This run uses the ASAP7 PDK with modified .lib files. The gates' delay, capacitance and power values were changed, so the results differ from those of the original ASAP7. The other PDK files (.lef, .gds, wire RC) are unchanged.

`config.mk`:
```
export PLATFORM = asap7
export DESIGN_NAME = frost32_mem_ctrl
export DESIGN_NICKNAME = d
export VERILOG_FILES = /design/src/rtl/frost32_mem_ctrl.sv
export SDC_FILE = /design/constraint.sdc
export NUM_CORES = 1
export LEC_CHECK = 0
export ABC_AREA = 1
export BUFFER_PORTS_ARGS = -buffer_cell BUFx2_ASAP7_75t_R
export CAP_MARGIN = 20
export CELL_PAD_IN_SITES_DETAIL_PLACEMENT = 1
export CELL_PAD_IN_SITES_GLOBAL_PLACEMENT = 1
export CORE_ASPECT_RATIO = 0.75
export CORE_MARGIN = 2.5
export CORE_UTILIZATION = 30
export CORNER = TC
export CTS_CLUSTER_SIZE = 8
export DETAILED_ROUTE_END_ITERATION = 10
export PLACE_DENSITY = 0.63
export SETUP_SLACK_MARGIN = 15.0
export SLEW_MARGIN = 10
export SYNTH_ARGS = -nofsm -noshare
export SYNTH_HDL_FRONTEND = slang
export SYNTH_SLANG_ARGS = --single-unit
export TC_NLDM_LIB_FILES = /design/modified/asap7sc7p5t_AO_RVT_TT_nldm_211120.lib /design/modified/asap7sc7p5t_INVBUF_RVT_TT_nldm_220122.lib /design/modified/asap7sc7p5t_OA_RVT_TT_nldm_211120.lib /design/modified/asap7sc7p5t_SIMPLE_RVT_TT_nldm_211120.lib /design/modified/asap7sc7p5t_SEQ_RVT_TT_nldm_220123.lib
```
`constraint.sdc`:
```
# times in ps, capacitances in fF
create_clock -name clk -period 765 [get_ports clk]
set_clock_uncertainty 15 [all_clocks]
set_input_delay 153 -clock clk [delete_from_list [all_inputs] [get_ports clk]]
set_output_delay 153 -clock clk [all_outputs]
set_load 10 [all_outputs]
```
`src/rtl/frost32_mem_ctrl.sv`:
```
// frost32_mem_ctrl: single-outstanding memory access controller between the Frost32 core and a word bus
// Ports: clk, rst_n (async active-low)
//   core side: cpu_req, cpu_addr, cpu_wdata, cpu_access_type, cpu_access_size -> cpu_rdata, cpu_busy, cpu_done, cpu_err
//   bus side:  mem_req, mem_we, mem_addr (word), mem_be, mem_wdata -> mem_ack, mem_rdata
module frost32_mem_ctrl #(
    parameter int TIMEOUT_CYCLES = 255
) (
    input  logic        clk,
    input  logic        rst_n,
    input  logic        cpu_req,
    input  logic [31:0] cpu_addr,
    input  logic [31:0] cpu_wdata,
    input  logic        cpu_access_type,
    input  logic [1:0]  cpu_access_size,
    output logic [31:0] cpu_rdata,
    output logic        cpu_busy,
    output logic        cpu_done,
    output logic        cpu_err,
    output logic        mem_req,
    output logic        mem_we,
    output logic [29:0] mem_addr,
    output logic [3:0]  mem_be,
    output logic [31:0] mem_wdata,
    input  logic        mem_ack,
    input  logic [31:0] mem_rdata
);
    typedef enum logic [1:0] {IDLE, ACCESS, DONE} state_t;
    state_t state, state_n;
    logic [15:0] cnt, cnt_n;
    logic [1:0]  off, off_n, size, size_n;
    logic [31:0] rdata_n, wdata_n, rd_sel, lane_wdata;
    logic [29:0] addr_n;
    logic [3:0]  be_n, lane_be;
    logic        req_n, we_n, err_n, bad;
    assign bad = cpu_access_size == 2'd3 || (cpu_access_size == 2'd1 && cpu_addr[0]) ||
                 (cpu_access_size == 2'd0 && cpu_addr[1:0] != 2'd0);
    assign lane_be = cpu_access_size == 2'd0 ? 4'hf :
                     cpu_access_size == 2'd1 ? (cpu_addr[1] ? 4'b1100 : 4'b0011) :
                     4'b0001 << cpu_addr[1:0];
    assign lane_wdata = cpu_access_size == 2'd0 ? cpu_wdata :
                        cpu_access_size == 2'd1 ? {2{cpu_wdata[15:0]}} : {4{cpu_wdata[7:0]}};
    // extraction uses the latched offset/size, not the live core inputs
    assign rd_sel = size == 2'd0 ? mem_rdata :
                    size == 2'd1 ? {16'h0, off[1] ? mem_rdata[31:16] : mem_rdata[15:0]} :
                    {24'h0, mem_rdata[{off, 3'b000} +: 8]};
    always_comb begin
        state_n = state;
        cnt_n   = cnt;
        off_n   = off;
        size_n  = size;
        req_n   = mem_req;
        we_n    = mem_we;
        addr_n  = mem_addr;
        be_n    = mem_be;
        wdata_n = mem_wdata;
        rdata_n = '0;
        err_n   = 1'b0;
        case (state)
            IDLE: if (cpu_req) begin
                off_n   = cpu_addr[1:0];
                size_n  = cpu_access_size;
                we_n    = cpu_access_type;
                addr_n  = cpu_addr[31:2];
                be_n    = lane_be;
                wdata_n = lane_wdata;
                cnt_n   = '0;
                state_n = bad ? DONE : ACCESS;
                req_n   = !bad;
                err_n   = bad;
            end
            ACCESS: begin
                cnt_n = cnt + 16'd1;
                // ack is checked first so a coincident ack beats the timeout
                if (mem_ack) begin
                    state_n = DONE;
                    req_n   = 1'b0;
                    rdata_n = mem_we ? '0 : rd_sel;
                end else if (cnt == 16'(TIMEOUT_CYCLES - 1)) begin
                    state_n = DONE;
                    req_n   = 1'b0;
                    err_n   = 1'b1;
                end
            end
            default: state_n = IDLE;
        endcase
    end
    always_ff @(posedge clk or negedge rst_n) begin
        if (!rst_n) begin
            state     <= IDLE;
            cnt       <= '0;
            off       <= '0;
            size      <= '0;
            mem_req   <= 1'b0;
            mem_we    <= 1'b0;
            mem_addr  <= '0;
            mem_be    <= '0;
            mem_wdata <= '0;
            cpu_rdata <= '0;
            cpu_err   <= 1'b0;
            cpu_done  <= 1'b0;
            cpu_busy  <= 1'b0;
        end else begin
            state     <= state_n;
            cnt       <= cnt_n;
            off       <= off_n;
            size      <= size_n;
            mem_req   <= req_n;
            mem_we    <= we_n;
            mem_addr  <= addr_n;
            mem_be    <= be_n;
            mem_wdata <= wdata_n;
            cpu_rdata <= rdata_n;
            cpu_err   <= err_n;
            cpu_done  <= state_n == DONE;
            cpu_busy  <= state_n != IDLE;
        end
    end
endmodule
```
`asap7_excerpts/config.mk`:
```
# Some lines of asap7/config.mk
# A value set with ?= is a default, which the design's own settings replace.
export DONT_USE_CELLS          = *x1p*_ASAP7* *xp*_ASAP7*
export DONT_USE_CELLS          += SDF* ICG*
export IO_PLACER_H             ?= M4
export IO_PLACER_V             ?= M5
export MIN_ROUTING_LAYER       ?= M2
export MIN_CLK_ROUTING_LAYER   ?= M4
export MAX_ROUTING_LAYER       ?= M7
```
`asap7_excerpts/tech.lef`:
```
# Some lines of asap7/lef/asap7_tech_1x_201209.lef
LAYER M2
  TYPE ROUTING ;
  DIRECTION HORIZONTAL ;
  WIDTH 0.018 ;
  PITCH 0.045 0.036 ;
END M2
LAYER M3
  TYPE ROUTING ;
  DIRECTION VERTICAL ;
  PITCH 0.036 ;
  WIDTH 0.018 ;
END M3
LAYER M4
  TYPE ROUTING ;
  DIRECTION HORIZONTAL ;
  PITCH 0.048 ;
  WIDTH 0.024 ;
END M4
LAYER M5
  TYPE ROUTING ;
  DIRECTION VERTICAL ;
  PITCH 0.048 ;
  WIDTH 0.024 ;
END M5
LAYER M6
  TYPE ROUTING ;
  DIRECTION HORIZONTAL ;
  PITCH 0.064 ;
  WIDTH 0.032 ;
END M6
LAYER M7
  TYPE ROUTING ;
  DIRECTION VERTICAL ;
  PITCH 0.064 ;
  WIDTH 0.032 ;
  TYPE ROUTING ;
  DIRECTION VERTICAL ;
END M7
# Some lines of asap7/lef/asap7sc7p5t_28_R_1x_220121a.lef
SITE asap7sc7p5t
  CLASS CORE ;
  SIZE 0.054 BY 0.270 ;
END asap7sc7p5t
```
`asap7_excerpts/setRC.tcl`:
```
# Some lines of asap7/setRC.tcl
# Resistance in kohm and capacitance in fF, per um of wire. Final timing uses extracted values instead.
set_layer_rc -layer M2 -resistance 4.62311E-02 -capacitance 1.84542E-01
set_layer_rc -layer M3 -resistance 3.63251E-02 -capacitance 1.53955E-01
set_layer_rc -layer M4 -resistance 2.03083E-02 -capacitance 1.89434E-01
set_layer_rc -layer M5 -resistance 1.93005E-02 -capacitance 1.71593E-01
set_layer_rc -layer M6 -resistance 1.18619E-02 -capacitance 1.76146E-01
set_layer_rc -layer M7 -resistance 1.25311E-02 -capacitance 1.47030E-01
set_wire_rc -signal -resistance 3.23151E-02 -capacitance 1.73323E-01
set_wire_rc -clock -resistance 5.13971E-02 -capacitance 1.44549E-01
```
`asap7_excerpts/modified/cells.lib`:
```
/* modified .lib (not the original values) */
/* Excerpt of the modified library that the flow read. Cells: for some kinds of gate, the type with
   the most total area after synthesis of run 1. It also covers part of the worst setup path after
   layout of run 1. Delay tables are given for some arcs of that path, cut to the rows and columns
   near its slews and loads. The other tables are samples, cut to their first index points. All
   files have the units and conditions of the first. Other cells, attributes and tables are omitted.
   */
/* /design/modified/asap7sc7p5t_AO_RVT_TT_nldm_211120.lib (modified) */
library (asap7sc7p5t_AO_RVT_TT_nldm_211120) {
  delay_model : table_lookup;
  capacitive_load_unit (1,ff);
  leakage_power_unit : "1pW";
  time_unit : "1ps";
  voltage_unit : "1V";
  nom_voltage : 0.7;
  lu_table_template (delay_template_7x7_x1) {
    variable_1 : input_net_transition;
    variable_2 : total_output_net_capacitance;
  }
  power_lut_template (power_template_7x7_x1) {
    variable_1 : input_transition_time;
    variable_2 : total_output_net_capacitance;
  }
  cell (AO21x1_ASAP7_75t_R) {
    area : 0.08748;
    leakage_power () {
      value : 246.306;
    }
    pin (Y) {
      direction : output;
      function : "(A1 * A2) + (B)";
      timing () {
        related_pin : "A1";
        timing_sense : positive_unate;
        timing_type : combinational;
        cell_rise (delay_template_7x7_x1) {
          index_1 ("5, 10, 20");
          index_2 ("0.72, 1.44, 2.88");
          values ( \
            "25.9159, 31.0025, 40.2454", \
            "27.6379, 32.7221, 41.9565", \
            "30.8011, 35.8906, 45.1439" \
          );
        }
      }
      internal_power () {
        related_pin : "B";
        when : "(!A1 * !A2)";
        rise_power (power_template_7x7_x1) {
          index_1 ("5, 10");
          index_2 ("0.72, 1.44");
          values ( \
            "0.133415, 0.138766", \
            "0.127924, 0.132973" \
          );
        }
      }
    }
    pin (A1) {
      direction : input;
      capacitance : 0.556025;
      rise_capacitance : 0.556025;
      fall_capacitance : 0.547479;
    }
    pin (A2) {
      direction : input;
      capacitance : 0.57002;
      rise_capacitance : 0.57002;
      fall_capacitance : 0.56961;
    }
    pin (B) {
      direction : input;
      capacitance : 0.570737;
      rise_capacitance : 0.56451;
      fall_capacitance : 0.570737;
    }
  }
}
/* /design/modified/asap7sc7p5t_INVBUF_RVT_TT_nldm_220122.lib (modified) */
library (asap7sc7p5t_INVBUF_RVT_TT_nldm_211120) {
  lu_table_template (delay_template_7x7_x1) {
    variable_1 : input_net_transition;
    variable_2 : total_output_net_capacitance;
  }
  cell (BUFx2_ASAP7_75t_R) {
    area : 0.0729;
    pin (Y) {
      direction : output;
      function : "A";
      timing () {
        related_pin : "A";
        timing_sense : positive_unate;
        timing_type : combinational;
        cell_rise (delay_template_7x7_x1) {
          index_1 ("20, 40, 80");
          index_2 ("11.52, 23.04");
          values ( \
            "85.6494, 131.175", \
            "96.867, 142.275", \
            "111.9, 157.416" \
          );
        }
      }
    }
    pin (A) {
      direction : input;
      capacitance : 0.438109;
      rise_capacitance : 0.438109;
      fall_capacitance : 0.438069;
    }
  }
  cell (BUFx6f_ASAP7_75t_R) {
    area : 0.1458;
    leakage_power () {
      value : 683.484;
    }
    pin (Y) {
      direction : output;
      function : "A";
    }
    pin (A) {
      direction : input;
      capacitance : 0.986353;
      rise_capacitance : 0.985386;
      fall_capacitance : 0.986353;
    }
  }
  cell (INVx1_ASAP7_75t_R) {
    area : 0.04374;
    leakage_power () {
      value : 78.273;
    }
    pin (Y) {
      direction : output;
      function : "!A";
    }
    pin (A) {
      direction : input;
      capacitance : 0.539337;
      rise_capacitance : 0.539337;
      fall_capacitance : 0.539093;
    }
  }
  cell (INVx2_ASAP7_75t_R) {
    area : 0.05832;
    pin (Y) {
      direction : output;
      function : "!A";
      timing () {
        related_pin : "A";
        timing_sense : negative_unate;
        timing_type : combinational;
        cell_rise (delay_template_7x7_x1) {
          index_1 ("20, 40, 80, 160");
          index_2 ("2.88, 5.76");
          values ( \
            "20.8951, 29.3005", \
            "28.3177, 39.2138", \
            "38.4121, 53.7214", \
            "52.1494, 73.6908" \
          );
        }
      }
    }
    pin (A) {
      direction : input;
      capacitance : 1.03774;
      rise_capacitance : 1.03774;
      fall_capacitance : 1.0367;
    }
  }
}
/* /design/modified/asap7sc7p5t_OA_RVT_TT_nldm_211120.lib (modified) */
library (asap7sc7p5t_OA_RVT_TT_nldm_211120) {
  lu_table_template (delay_template_7x7_x1) {
    variable_1 : input_net_transition;
    variable_2 : total_output_net_capacitance;
  }
  cell (OAI21x1_ASAP7_75t_R) {
    area : 0.11664;
    leakage_power () {
      value : 193.317;
    }
    pin (Y) {
      direction : output;
      function : "(!A1 * !A2) + (!B)";
      timing () {
        related_pin : "A1";
        timing_sense : negative_unate;
        timing_type : combinational;
        cell_rise (delay_template_7x7_x1) {
          index_1 ("5, 10, 20");
          index_2 ("0.72, 1.44");
          values ( \
            "19.0101, 24.2538", \
            "21.8014, 27.0977", \
            "27.5912, 33.1623" \
          );
        }
      }
    }
    pin (A1) {
      direction : input;
      capacitance : 1.03453;
      rise_capacitance : 1.03453;
      fall_capacitance : 1.02026;
    }
    pin (A2) {
      direction : input;
      capacitance : 0.885822;
      rise_capacitance : 0.885822;
      fall_capacitance : 0.885752;
    }
    pin (B) {
      direction : input;
      capacitance : 1.16314;
      rise_capacitance : 1.16115;
      fall_capacitance : 1.16314;
    }
  }
}
/* /design/modified/asap7sc7p5t_SIMPLE_RVT_TT_nldm_211120.lib (modified) */
library (asap7sc7p5t_SIMPLE_RVT_TT_nldm_211120) {
  lu_table_template (delay_template_7x7_x1) {
    variable_1 : input_net_transition;
    variable_2 : total_output_net_capacitance;
  }
  power_lut_template (power_template_7x7_x1) {
    variable_1 : input_transition_time;
    variable_2 : total_output_net_capacitance;
  }
  cell (AND2x2_ASAP7_75t_R) {
    area : 0.08748;
    leakage_power () {
      value : 256.134;
    }
    pin (Y) {
      direction : output;
      function : "(A * B)";
      timing () {
        related_pin : "A";
        timing_sense : positive_unate;
        timing_type : combinational;
        cell_rise (delay_template_7x7_x1) {
          index_1 ("5, 10");
          index_2 ("1.44, 2.88, 5.76");
          values ( \
            "39.047, 46.2472, 58.7569", \
            "41.481, 48.6595, 61.2174" \
          );
        }
      }
    }
    pin (A) {
      direction : input;
      capacitance : 0.550992;
      rise_capacitance : 0.550992;
      fall_capacitance : 0.535917;
    }
    pin (B) {
      direction : input;
      capacitance : 0.600007;
      rise_capacitance : 0.599668;
      fall_capacitance : 0.600007;
    }
  }
  cell (NAND2x1_ASAP7_75t_R) {
    area : 0.08748;
    leakage_power () {
      value : 101.271;
    }
    pin (Y) {
      direction : output;
      function : "(!A) + (!B)";
      timing () {
        related_pin : "A";
        timing_sense : negative_unate;
        timing_type : combinational;
        cell_rise (delay_template_7x7_x1) {
          index_1 ("5, 10");
          index_2 ("0.72, 1.44, 2.88");
          values ( \
            "13.2827, 17.0769, 24.4772", \
            "15.4784, 19.3971, 26.7727" \
          );
        }
      }
    }
    pin (A) {
      direction : input;
      capacitance : 0.782245;
      rise_capacitance : 0.782245;
      fall_capacitance : 0.753637;
    }
    pin (B) {
      direction : input;
      capacitance : 0.782361;
      rise_capacitance : 0.781186;
      fall_capacitance : 0.782361;
    }
  }
  cell (NOR2x1_ASAP7_75t_R) {
    area : 0.08748;
    leakage_power () {
      value : 92.731;
    }
    pin (Y) {
      direction : output;
      function : "(!A * !B)";
      timing () {
        related_pin : "A";
        timing_sense : negative_unate;
        timing_type : combinational;
        cell_rise (delay_template_7x7_x1) {
          index_1 ("5, 10, 20");
          index_2 ("0.72, 1.44, 2.88");
          values ( \
            "11.965, 15.582, 22.7076", \
            "13.9035, 17.549, 24.7116", \
            "16.9811, 21.0377, 28.2387" \
          );
        }
      }
      internal_power () {
        related_pin : "B";
        rise_power (power_template_7x7_x1) {
          index_1 ("5, 10, 20");
          index_2 ("0.72, 1.44, 2.88");
          values ( \
            "0.214396, 0.218598, 0.221617", \
            "0.207599, 0.214064, 0.215858", \
            "0.202932, 0.206377, 0.210205" \
          );
        }
      }
    }
    pin (A) {
      direction : input;
      capacitance : 0.821115;
      rise_capacitance : 0.790269;
      fall_capacitance : 0.821115;
    }
    pin (B) {
      direction : input;
      capacitance : 0.834088;
      rise_capacitance : 0.834088;
      fall_capacitance : 0.832062;
    }
  }
  cell (OR3x1_ASAP7_75t_R) {
    area : 0.08748;
    leakage_power () {
      value : 187.694;
    }
    pin (Y) {
      direction : output;
      function : "(A) + (B) + (C)";
      timing () {
        related_pin : "A";
        timing_sense : positive_unate;
        timing_type : combinational;
        cell_rise (delay_template_7x7_x1) {
          index_1 ("5, 10, 20");
          index_2 ("0.72, 1.44, 2.88");
          values ( \
            "21.0214, 25.8567, 35.0455", \
            "23.669, 28.4951, 37.6985", \
            "28.2115, 33.0493, 42.2628" \
          );
        }
      }
    }
    pin (A) {
      direction : input;
      capacitance : 0.67432;
      rise_capacitance : 0.67432;
      fall_capacitance : 0.67193;
    }
    pin (B) {
      direction : input;
      capacitance : 0.630491;
      rise_capacitance : 0.617587;
      fall_capacitance : 0.630491;
    }
    pin (C) {
      direction : input;
      capacitance : 0.630817;
      rise_capacitance : 0.616709;
      fall_capacitance : 0.630817;
    }
  }
  cell (TIEHIx1_ASAP7_75t_R) {
    area : 0.04374;
    leakage_power () {
      value : 1.02589;
    }
    pin (H) {
      direction : output;
      function : "1";
    }
  }
  cell (XOR2x2_ASAP7_75t_R) {
    area : 0.16038;
    leakage_power () {
      value : 299.119;
    }
    pin (Y) {
      direction : output;
      function : "(A * !B) + (!A * B)";
      timing () {
        related_pin : "A";
        timing_sense : positive_unate;
        timing_type : combinational;
        when : "!B";
        cell_rise (delay_template_7x7_x1) {
          index_1 ("5, 10, 20");
          index_2 ("1.44, 2.88");
          values ( \
            "24.8611, 29.0774", \
            "26.163, 30.3765", \
            "28.5771, 32.7709" \
          );
        }
      }
    }
    pin (A) {
      direction : input;
      capacitance : 0.773503;
      rise_capacitance : 0.704883;
      fall_capacitance : 0.773503;
    }
    pin (B) {
      direction : input;
      capacitance : 0.816506;
      rise_capacitance : 0.816506;
      fall_capacitance : 0.810043;
    }
  }
}
/* /design/modified/asap7sc7p5t_SEQ_RVT_TT_nldm_220123.lib (modified) */
library (asap7sc7p5t_SEQ_RVT_TT_nldm_220123) {
  lu_table_template (delay_template_7x7) {
    variable_1 : input_net_transition;
    variable_2 : total_output_net_capacitance;
  }
  power_lut_template (passive_power_template_7x1) {
    variable_1 : input_transition_time;
  }
  cell (DFFASRHQNx1_ASAP7_75t_R) {
    area : 0.37908;
    leakage_power () {
      value : 565.568;
    }
    pin (QN) {
      direction : output;
      function : "IQN";
      timing () {
        related_pin : "CLK";
        timing_sense : non_unate;
        timing_type : rising_edge;
        cell_fall (delay_template_7x7) {
          index_1 ("10, 20, 40, 80");
          index_2 ("1.44, 2.88, 5.76");
          values ( \
            "108.941, 125.481, 149.922", \
            "115.055, 131.597, 156.043", \
            "125.365, 141.912, 166.365", \
            "140.322, 156.874, 181.334" \
          );
        }
      }
    }
    pin (CLK) {
      direction : input;
      capacitance : 0.416609;
      rise_capacitance : 0.416609;
      fall_capacitance : 0.414986;
      internal_power () {
        when : "(!D * !RESETN * !SETN * !QN)";
        rise_power (passive_power_template_7x1) {
          index_1 ("5, 10");
          values ( \
            "0.307066, 0.303724" \
          );
        }
      }
    }
    pin (D) {
      direction : input;
      capacitance : 0.505511;
      rise_capacitance : 0.505511;
      fall_capacitance : 0.50288;
    }
    pin (RESETN) {
      direction : input;
      capacitance : 0.665811;
      rise_capacitance : 0.665811;
      fall_capacitance : 0.663592;
    }
    pin (SETN) {
      direction : input;
      capacitance : 0.971505;
      rise_capacitance : 0.969516;
      fall_capacitance : 0.971505;
    }
    ff (IQN,IQNN) {
      clear : "!SETN";
      clocked_on : "CLK";
      next_state : "!D";
      preset : "!RESETN";
    }
  }
}
```
Results with the modified .lib:
### Word-level counts from Yosys, hierarchy flattened

Cells that the tools add are included.

| word-level totals | value |
|---|---|
| register bits after elaboration | 125 |
| latch bits | 0 |
| RAM bits | 0 |
| ROM bits | 0 |
| bits of input ports | 103 |
| output and inout port bits | 103 |
| word-level logic and storage cells | 64 |
| memories kept | 0 |

| cells by class | value |
|---|---|
| add/subtract/negate cells | 1 |
| multiply operators | 0 |
| div/mod/pow operators | 0 |
| order comparisons | 0 |
| equality and inequality tests | 8 |
| shifts and indexed selects | 2 |
| muxes and demuxes | 26 |
| bitwise gates (word level) | 0 |
| reduce and logical (&&, ||, !) cells | 14 |

Operator list:

| kind | count |
|---|---|
| 32-bit 2-to-1 mux | 6 |
| 16-bit 2-to-1 mux | 3 |
| 16-bit one-hot mux with 2 select lines | 1 |
| 32-bit by 6-bit variable part select with 8-bit output | 1 |
| 16-bit by 1-bit adder with 16-bit output, second input constant | 1 |
| 16-bit by 8-bit == test with 1-bit output, second input constant | 1 |
| 4-bit 2-to-1 mux | 3 |
| 2-bit 2-to-1 mux | 4 |
| 2-bit by 1-bit == test with 1-bit output, second input constant | 3 |
| 2-bit logical NOT | 3 |
| 1-bit 2-to-1 mux | 6 |
| 2-bit nonzero test | 3 |
| 2-bit == test, second input constant | 2 |
| 1-bit one-hot mux with 2 select lines | 2 |
| 2-bit one-hot mux with 2 select lines | 1 |
| 2-bit AND reduction | 2 |
| 1-bit by 2-bit left shift with 4-bit output, first input constant | 1 |
| 3-bit != test, second input constant | 1 |
| 3-bit AND reduction | 1 |
| 1-bit logical AND | 2 |
| 1-bit logical OR | 2 |
| 2-bit != test, second input constant | 1 |
| 1-bit logical NOT | 1 |

### Longest topological paths before layout

Gate-level depths: netlist of run 1.

| logic depth | value |
|---|---|
| word-level depth | 8 |
| gate-level depth with buffers | 9 |

### Least setup slack after synthesis of run 1

OpenSTA, ideal clock, no wires.

| timing path | value |
|---|---|
| path type | reg-to-reg |
| from | register cpu_done (netlist name) |
| to | register cpu_rdata[24] |
| library setup time | 50.4 ps |
| arrival time | 395.0 ps |
| data required time | 699.6 ps |
| path slack | 304.5 ps |
| stages on the path, launching flop included | 7 |
| buffers on the path | 1 |
| period minus slack after synthesis | 460.5 ps |
| path through | DFFASRHQNx1 > INVx2 > NOR2x1 > AND3x4 > INVx6 > BUFx6f > NOR2x1 |

RTL lines:

| what | line | source |
|---|---|---|
| end signal, assigned | 112 | `cpu_rdata <= rdata_n;` |
| end, declared | 15 | `output logic [31:0] cpu_rdata,` |

### Worst setup path in the final report of run 1

| timing path | value |
|---|---|
| from | register cpu_done |
| to | output port cpu_done |

RTL lines:

| what | line | source |
|---|---|---|
| start, declared | 17 | `output logic cpu_done,` |
| start signal, assigned | 100 | `cpu_done <= 1'b0;` |
| start signal, assigned | 114 | `cpu_done <= state_n == DONE;` |

No word-level cell between the ends.

### Use of the excerpt's cells after synthesis of run 1

Instances and area:

| cell | count | total area (um2) |
|---|---|---|
| DFFASRHQNx1 | 124 | 47.006 |
| NOR2x1 | 154 | 13.472 |
| AO21x1 | 92 | 8.048 |
| INVx1 | 175 | 7.654 |
| NAND2x1 | 82 | 7.173 |
| OAI21x1 | 19 | 2.216 |
| BUFx6f | 9 | 1.312 |
| AND2x2 | 11 | 0.962 |
| XOR2x2 | 4 | 0.642 |
| OR3x1 | 5 | 0.437 |
| BUFx2 | 5 | 0.364 |
| INVx2 | 1 | 0.058 |
| TIEHIx1 | 1 | 0.044 |
| types not in the excerpt (17) | 83 | 10.848 |
| total | 765 | 100.238 |

### Worst setup path after layout of run 1, arc by arc

Loads are pin plus wire capacitance. Wire resistance can move a delay away from a plain table lookup.

| start of the path | value |
|---|---|
| path type | reg-to-output |
| clock arrival at the launching flip-flop | 171.4 ps |

Arcs:

| cell | timing arc | transitions | wire delay to the input (ps) | slew at the input (ps) | fanout | load (fF) | arc delay (ps) | arrival at the output (ps) |
|---|---|---|---|---|---|---|---|---|
| DFFASRHQNx1 | CLK->QN | rise->fall | 0.0 | 31.6 | 2 | 1.80 | 125.1 | 296.5 |
| INVx2 | A->Y | fall->rise | 0.1 | 55.9 | 4 | 2.91 | 32.4 | 329.0 |
| BUFx2 | A->Y | rise->rise | 0.1 | 37.4 | 1 | 11.92 | 94.3 | 423.5 |

| at the end point | value |
|---|---|
| arrival time | 428.3 ps |
| data required time | 597.0 ps |
| path slack | 168.7 ps |

Results with the modified .lib:
==> results.yml, run 1 <==
cells_and_area:
  multiInputGateArea_um2: 41.57
  drive_above_1_share_pct: 29.78
  antenna_cells: 0
  seqCellArea_um2: 47.01
  fillCellCount: 2165
  syn_to_final_growth_pct: 30.66
  final_nets: 1262
sta:
  relSlewSlack_pct: 20.26
  setup-violations-final: 0
  tns_ps: 0
  worstMarginPinSlew_ps: 255.2
  setup_slack_ps: 168.7
  finalCritPeriodShare_pct: 77.94
  maxSlewViolCount: 0
  hold_viol: 0
  rsz0062_at_grt: "false"
  fmax_ghz: 1.677
  period_needed_ps: 596.3
grt:
  track_usage_pct: 5.989
  grt_max_degree: 51
  grt_pass1_wl_mm: 4.073
  gr-total-overflow: 0
  grt_pass1_vias: 7273
routing:
  routed_wl_mm: 2.716
  post-route-drc-count: 0
  drt-wirelength-per-cell_um: 2.112
  vias: 7354
  drtIter0Drc: 119
  drt-pass1-iter-count: 4
  vias_per_cell: 5.719
  ant_nets: 0
synthesis:
  syn_inst: 765
  syn_area_um2: 100.2
  avgSynthCellArea_um2: 0.1310
  synth_cell_types: 30
  yosysSeqAreaShare_pct: 46.89
  yosys_most_used_dff: "DFFASRHQNx1"
  yosysWarnings: 1
  ys_ff_latch: 124
  async_flop_share_pct: 100.0
run_status:
  status: "finished, final reports clean"
placement:
  placement.setup.worst_slack_ps: 176.1
  hpwl_mm: 2.120
  gp_congestion: 0.5209
  io_buffers: 205
power:
  p_int_uw: 464.4
  switching_share_pct: 43.04
  peakVddDrop_v: 0.001617
  p_clk_share_pct: 24.1
  p_per_area_nw_per_um2: 6227
  power.leakage_uw: 0.1404
  power_frac_comb_pct: 45.2
  p_sw_uw: 351.0
  seq_power_share_pct: 30.7
cts:
  clock_latency_ps: 174
  numCtsBuffers: 17
  cts-resized-gates: 0
  clock-root-buffer: "BUFx4"
  cts_sinks: 124
  h-tree-depth: 4
  cts_setup_buffers: 0
  cts_tree: "built"
  path_clk_slew_ps: 32
  cts_hold_buf: 65
  cts_buffer_depth: 2
floorplan:
  die_w_um: 26.11
  io_pins: 206
  rows: 57
  coreArea_um2: 324.1
  start_util_pct: 30.93
  die_height_um: 20.83
  dieArea_um2: 543.8
critical_path:
  cp_top_family: "buffers and inverters"
  path_class: "reg -> out"
  cp_num_buf_inv: 2
  startpoint_type: "flop"
  critical_path_required_ps: 597
  crit_path_end_kind: "primary output"
  cp_slowest_stage_delay_ps: 125
  critPathSlowestCell: "DFFASRHQNx1"
  cp.arrival_ps: 428
  path_max_fanout: 4
  path_cells: "INVx2 -> BUFx2"
  r2r_slack_ps: 221
hold_path:
  hold_path.class: "in -> reg"
flow_run:
  drv_cap: 0
## cells in the mapped netlist (2+ instances only)
master         n  area share (%)
INVx1        175             7.6
NOR2x1       154              13
DFFASRHQNx1  124              47
AO21x1        92             8.0
NAND2x1       82             7.2
NOR3x1        20             3.2
OAI21x1       19             2.2
AOI21x1       16             1.9
BUFx3         12             1.0
AND2x2        11            0.96
BUFx6f         9             1.3
NAND3x1        8             1.3
OA21x2         7            0.71
BUFx2          5            0.36
OR3x1          5            0.44
BUFx4f         4            0.47
XOR2x2         4            0.64
OR2x2          3            0.26
AO22x1         2            0.26
BUFx12f        2            0.52
XNOR2x2        2            0.32
## state kept, by name, summed over array words and instances (netlist names), 2 cells and up
signal / flops
mem_wdata: 32
cnt: 16
off: 2
mem_be: 4
size: 2
mem_addr: 30
cpu_rdata: 32
## cells in the final DEF, fill, tap and decap left out, types with 2 or more instances in the layout
cell type / n
AND2x2: 11
AO21x1: 92
AO22x1: 2
AOI21x1: 16
BUFx10: 16
BUFx2: 273
BUFx3: 7
BUFx6f: 4
DFFASRHQNx1: 124
INVx1: 175
INVx2: 5
INVx3: 3
INVx4: 4
INVx5: 2
INVx6: 3
NAND2x1: 82
NAND3x1: 8
NOR2x1: 154
NOR3x1: 20
OA21x2: 7
OAI21x1: 19
OR2x2: 3
OR3x1: 5
TIEHIx1: 124
XNOR2x2: 2
XOR2x2: 4
## metal layers
| metal | track usage [%] | wire (µm) | vias to the layer above |
|---|---|---|---|
| M2 | 12.62 | 1078 | 3968 |
| M5 | 2.711 | 191 | 2 |
| M4 | 4.781 | 383 | 125 |
| M3 | 9.813 | 1063 | 325 |
| M6 | 0 | 0 | 0 |
| M7 | 0 | 0 | - |
| M1 | - | - | 2934 |
## path summary, 6_finish.rpt
check,startpoint,endpoint,cells after the start
min reg2reg,mem_wdata[26]$_DFFE_PN0P_,mem_wdata[26]$_DFFE_PN0P_,3
min in group asynchronous,rst_n,off[0]$_DFFE_PN0P_,3
max,cpu_done$_DFF_PN0_,cpu_done,2
max in group asynchronous,rst_n,mem_wdata[18]$_DFFE_PN0P_,4
min,cpu_addr[0],off[0]$_DFFE_PN0P_,2
max reg2reg,state[0]$_DFF_PN0_,mem_wdata[26]$_DFFE_PN0P_,5
## per-stage QoR
stage	instance area (µm²)	util [%]	cells	total power, µW	hold WS [ps]
6_report	131.0	40.41	1286	815.5	14.17
2_1_floorplan	105.6	-	888	549.1	99.48
5_1_grt	131.0	40.41	1286	848.0	2.052
3_5_place_dp	121.3	37.42	1185	623.5	106.7
4_1_cts	130.7	40.32	1282	826.0	2.784
3_3_place_gp	121.3	37.42	1185	621.8	106.3
## worst register-to-register path: stages, from the launching register on
cell,delay [ps]
DFFASRHQNx1,137
AND3x1,142
BUFx6f,130
OAI21x1,69
NOR2x1,25
NOR2x1,15
## cells by family after synthesis
logic type	synth area share, %
DFF	46.89
other	0.04364
AOI/OAI and AO/OA	13.22
buffers and inverters	11.59
and+or+nand+nor	27.29
xor gates and xnor gates	0.9600
## layout make-up
class	instances	area share (%)
clock buffers	18	2.661
clock inverters	14	0.8906
inverters	178	6.034
multi-input cells	430	31.74
flip-flops and latches	124	35.89
well taps	114	2.538
tie cells	124	4.141
repair buffers	284	16.11
## power by group through the flow
stage | registers [µW] | logic [µW] | clock network, µW
detailed placement | 256 | 368 | 0
finish | 250 | 369 | 197
global route | 253 | 388 | 208
global placement | 256 | 365 | 0
CTS | 250 | 374 | 201
floorplan | 252 | 297 | 0
Note: power is estimated with default switching activity, not from simulation.
==> inputs of run 2 (changes only) <==
--- a/config.mk
+++ b/config.mk
@@ -16,7 +16,7 @@
 export CORNER = TC
 export CTS_CLUSTER_SIZE = 8
 export DETAILED_ROUTE_END_ITERATION = 10
-export PLACE_DENSITY = 0.63
+export PLACE_DENSITY = 0.65
 export SETUP_SLACK_MARGIN = 15.0
 export SLEW_MARGIN = 10
 export SYNTH_ARGS = -nofsm -noshare
==> constraint.sdc (replaced) <==
# times in ps, capacitances in fF
create_clock -name clk -period 490 [get_ports clk]
set_clock_uncertainty 15 [all_clocks]
set_input_delay 98 -clock clk [delete_from_list [all_inputs] [get_ports clk]]
set_output_delay 98 -clock clk [all_outputs]
set_load 10 [all_outputs]
Results with the modified .lib:
==> results.yml, run 2 (synthesis gave the netlist of run 1 again) <==
run_status:
  status: "finished, violations left"
  violations: "negative setup slack"
hold_path:
  hold_path.class: "in -> reg"
floorplan:
  die_w_um: 26.11
  dieArea_um2: 543.8
  io_pins: 206
  rows: 57
  start_util_pct: 30.93
  die_height_um: 20.83
  coreArea_um2: 324.1
cells_and_area:
  mostFrequentLayoutCells: "BUFx2 (279), INVx1 (163), NOR2x1 (154)"
  seqCellArea_um2: 47.01
  multiInputGateArea_um2: 41.73
  final_nets: 1502
  finalNonFillerCells: 1526
  antenna_cells: 0
  drive_above_1_share_pct: 42.63
  layout.cells.most_common: "BUFx2"
  post-route-util_pct: 49.54
  syn_to_final_growth_pct: 60.19
  top_regs: "cpu_rdata x32, mem_wdata x32, mem_addr x30"
  finalInstanceArea_um2: 160.6
  fillCellCount: 2276
routing:
  drt-pass1-iter-count: 3
  vias: 8816
  drt-wirelength-per-cell_um: 2.229
  vias_per_cell: 5.777
  ant_nets: 0
  drtIter0Drc: 155
  routed_wl_mm: 3.402
  post-route-drc-count: 0
sta:
  rsz0062_at_grt: "true"
  finalCritPeriodShare_pct: 106.5
  setup-violations-final: 43
  maxSlewViolCount: 0
  worstMarginPinSlew_ps: 201.5
  tns_ps: -366.3
  relSlewSlack_pct: 37.03
  hold_viol: 0
  period_needed_ps: 521.6
  fmax_ghz: 1.917
  setup_slack_ps: -31.61
placement:
  dp.cells: 1206
  io_buffers: 205
  dpl_cell_area_um2: 123.8
  gp_congestion: 0.5212
  hpwl_mm: 2.235
cts:
  h-tree-depth: 4
  cts_sinks: 124
  path_clk_slew_ps: 33
  cts_tree: "built"
  clock-root-buffer: "BUFx4"
  numCtsBuffers: 17
  clock_latency_ps: 171
  cts_buffer_depth: 2
grt:
  grt_pass1_wl_mm: 4.780
  track_usage_pct: 7.028
  gr-total-overflow: 0
  grt_max_degree: 40
  grt_pass1_vias: 8517
critical_path:
  r2r_slack_ps: -18
  path_class: "reg -> out"
  timing.rr.start: "cpu_done$_DFF_PN0_"
  timing.critical_path.to: "cpu_done"
  crit_path_end_kind: "primary output"
  critPathLaunch: "cpu_done$_DFF_PN0_"
  cp.arrival_ps: 409
  r2r_end: "cpu_rdata[7]$_DFF_PN0_"
  critical_path_required_ps: 377
  reg2reg_depth: 8
  path_max_fanout: 2
  startpoint_type: "flop"
power:
  power_frac_comb_pct: 54.9
  p_total_uw: 1551
  p_clk_share_pct: 20.0
  p_per_area_nw_per_um2: 9662
  power.leakage_uw: 0.2182
  p_sw_uw: 605.2
  p_int_uw: 946.0
  peakVddDrop_v: 0.002661
  seq_power_share_pct: 25.0
  switching_share_pct: 39.01
flow_run:
  drv_cap: 0
-- run 2: cell count changes in the layout (fill, tap and decap cells not counted), moves of 2 or more --
cell     previous run  this run
BUFx3               7       118
BUFx6f              4       113
INVx1             175       163
BUFx12f             0        11
INVx2               5        13
BUFx2             273       279
INVx3               3         5
INVx4               4         6
-- run 2: area by class of cell --
class                      count  share of cell area, %
sequential                   124                  29.27
inverter                     178                  5.058
tie                          124                  3.378
tap                          114                  2.070
clock buffer                  19                  2.243
timing repair inverter         2                 0.1362
clock inverter                13                 0.6992
multi-input combinational    431                  25.99
timing repair buffer         521                  31.15
-- run 2: metal layers --
layer / part of all wire (%) / vias to the layer above / routed length, µm / GRT usage [%]
M1: - / 3415 / - / -
M2: 37 / 4798 / 1261 / 14.48
M3: 46 / 484 / 1568 / 13.43
M4: 12 / 117 / 398 / 4.226
M5: 5.1 / 2 / 173 / 2.397
M6: 0 / 0 / 0 / 0
M7: 0 / - / 0 / 0
-- run 2: power by group through the flow --
stage / Clock (µW) / Combinational [µW] / Sequential, µW
3_5_place_dp: 0 / 592 / 399
3_3_place_gp: 0 / 587 / 400
2_1_floorplan: 0 / 464 / 393
6_report: 311 / 852 / 388
5_1_grt: 328 / 883 / 391
4_1_cts: 315 / 790 / 387
-- run 2: critical path: stages (launching register included) --
cell and delay, ps:
DFFASRHQNx1 125, INVx2 25, BUFx6f 43, BUFx12f 42
-- run 2: how the worst min path moves through the flow --
stage                             start                        end  slack, ps  cells after the start
after global placement            rst_n        cnt[13]$_DFFE_PN0P_         91                      1
after detailed placement          rst_n        cnt[13]$_DFFE_PN0P_         90                      1
after floorplan                   rst_n         cnt[0]$_DFFE_PN0P_         44                      0
final                     cpu_wdata[26]  mem_wdata[26]$_DFFE_PN0P_          9                      6
after CTS                 cpu_wdata[21]  mem_wdata[21]$_DFFE_PN0P_          3                      5
after global routing      cpu_wdata[23]  mem_wdata[23]$_DFFE_PN0P_        0.4                      5
-- run 2: repair_timing --
| action | CTS | global route |
|---|---|---|
| pin swaps | 2 | 3 |
| hold buffers | 171 | 7 |
| setup buffers | 55 | 50 |
| cloned | 0 | 5 |
| endpoints found under the setup margin | 106 | 168 |
| endpoints found under the hold margin | 145 | 7 |
-- run 2: through the flow --
stage	hold WS (ps)	worst slack, ps
floorplan	44.48	29.52
finish	9.102	-31.61
global placement	90.61	24.28
detailed placement	89.55	15.47
CTS	2.751	-41.51
global route	0.4086	-57.13
==> inputs of run 3 (changes only) <==
--- a/config.mk
+++ b/config.mk
@@ -16,7 +16,7 @@
 export CORNER = TC
 export CTS_CLUSTER_SIZE = 8
 export DETAILED_ROUTE_END_ITERATION = 10
-export PLACE_DENSITY = 0.65
+export PLACE_DENSITY = 0.71
 export SETUP_SLACK_MARGIN = 15.0
 export SLEW_MARGIN = 10
 export SYNTH_ARGS = -nofsm -noshare
Results with the modified .lib:
==> results.yml, run 3 (synthesis gave the netlist of run 1 again) <==
cts:
  numCtsBuffers: 17
  clock-root-buffer: "BUFx4"
  h-tree-depth: 4
  clock_latency_ps: 173
  cts_buffer_depth: 2
  cts_sinks: 124
  path_clk_slew_ps: 33
  cts_tree: "built"
sta:
  relSlewSlack_pct: 41.70
  period_needed_ps: 522.4
  rsz0062_at_grt: "true"
  fmax_ghz: 1.914
  maxSlewViolCount: 0
  finalCritPeriodShare_pct: 106.6
  tns_ps: -374.6
  hold_viol: 0
  setup_slack_ps: -32.35
  worstMarginPinSlew_ps: 186.6
  setup-violations-final: 43
floorplan:
  die_height_um: 20.83
  start_util_pct: 30.93
  coreArea_um2: 324.1
  dieArea_um2: 543.8
  rows: 57
  io_pins: 206
  die_w_um: 26.11
routing:
  post-route-drc-count: 0
  ant_nets: 0
  routed_wl_mm: 3.271
  drtIter0Drc: 178
  vias: 8669
  drt-wirelength-per-cell_um: 2.191
  vias_per_cell: 5.806
  drt-pass1-iter-count: 4
run_status:
  status: "finished, violations left"
  violations: "negative setup slack"
power:
  peakVddDrop_v: 0.002606
  p_per_area_nw_per_um2: 9589
  power.leakage_uw: 0.2074
hold_path:
  hold_path.class: "in -> reg"
placement:
  dpl_cell_area_um2: 123.1
  gp_congestion: 0.5389
  io_buffers: 205
  hpwl_mm: 2.209
  dp.cells: 1203
critical_path:
  critical_path_required_ps: 377
  cp.arrival_ps: 409
  startpoint_type: "flop"
  path_class: "reg -> out"
  path_max_fanout: 2
  crit_path_end_kind: "primary output"
cells_and_area:
  post-route-util_pct: 48.28
  drive_above_1_share_pct: 41.19
  finalNonFillerCells: 1493
  mostFrequentLayoutCells: "BUFx2 (276), INVx1 (166), NOR2x1 (153)"
  top_regs: "cpu_rdata x32, mem_wdata x32, mem_addr x30"
  finalInstanceArea_um2: 156.5
  syn_to_final_growth_pct: 56.10
  layout.cells.most_common: "BUFx2"
  final_nets: 1471
  antenna_cells: 0
grt:
  grt_pass1_wl_mm: 4.807
  grt_max_degree: 49
  grt_pass1_vias: 8558
  gr-total-overflow: 0
  track_usage_pct: 7.090
flow_run:
  drv_cap: 0
[run 3: layout make-up]
class,count,area (µm²)
tie cells,124,5.424
flip-flops and latches,124,47.01
well taps,114,3.324
repair buffers,493,46.71
clock buffers,21,3.747
fillers,2260,167.6
multi-input cells,430,41.66
inverters,178,8.034
clock inverters,9,0.5686
[run 3: path summary, 6_finish.rpt]
kind | start | to | slack, ps | depth (start not counted)
worst min-delay path | cpu_wdata[22] | mem_wdata[22]$_DFFE_PN0P_ | 8 | 5
worst min register to register | mem_wdata[23]$_DFFE_PN0P_ | mem_wdata[23]$_DFFE_PN0P_ | 114 | 2
min in group asynchronous | rst_n | cnt[1]$_DFFE_PN0P_ | 15 | 4
worst max-delay path | mem_wdata[31]$_DFFE_PN0P_ | mem_wdata[31] | -32 | 2
worst max register to register | state[0]$_DFF_PN0_ | mem_addr[21]$_DFFE_PN0P_ | 20 | 3
max in group asynchronous | rst_n | mem_addr[26]$_DFFE_PN0P_ | 355 | 4
[run 3: metrics by stage]
step | setup WS (ps) | total power, µW | hold WS, ps
detailed placement | -3.450 | 983.9 | 85.93
floorplan | 29.52 | 857.3 | 44.48
finish | -32.35 | 1500 | 7.572
global route | -46.92 | 1550 | -1.827
CTS | -33.14 | 1465 | 0.06600
global placement | 4.620 | 979.5 | 86.46
[run 3: what timing repair did]
item,in CTS,in global routing
hold endpoints to repair,154,5
hold buffers,169,5
endpoints found under the setup margin,117,163
pin swaps,0,2
setup buffers,52,34
[run 3: report_power, final]
part / switching (µW) / internal (µW)
logic: 434 / 386
registers: 35.5 / 352
clock network: 113 / 179
total: 583 / 917
[run 3: layer usage]
layer  wire [µm]  global-route usage [%]
M2          1232                   14.69
M4           380                   4.177
M6             0                       0
M5           167                   2.390
M3          1490                   13.57
M7             0                       0
[run 3: critical path, cell delays in order, from the launching register on]
cell         delay, ps
DFFASRHQNx1        139
INVx1               36
BUFx6f              61
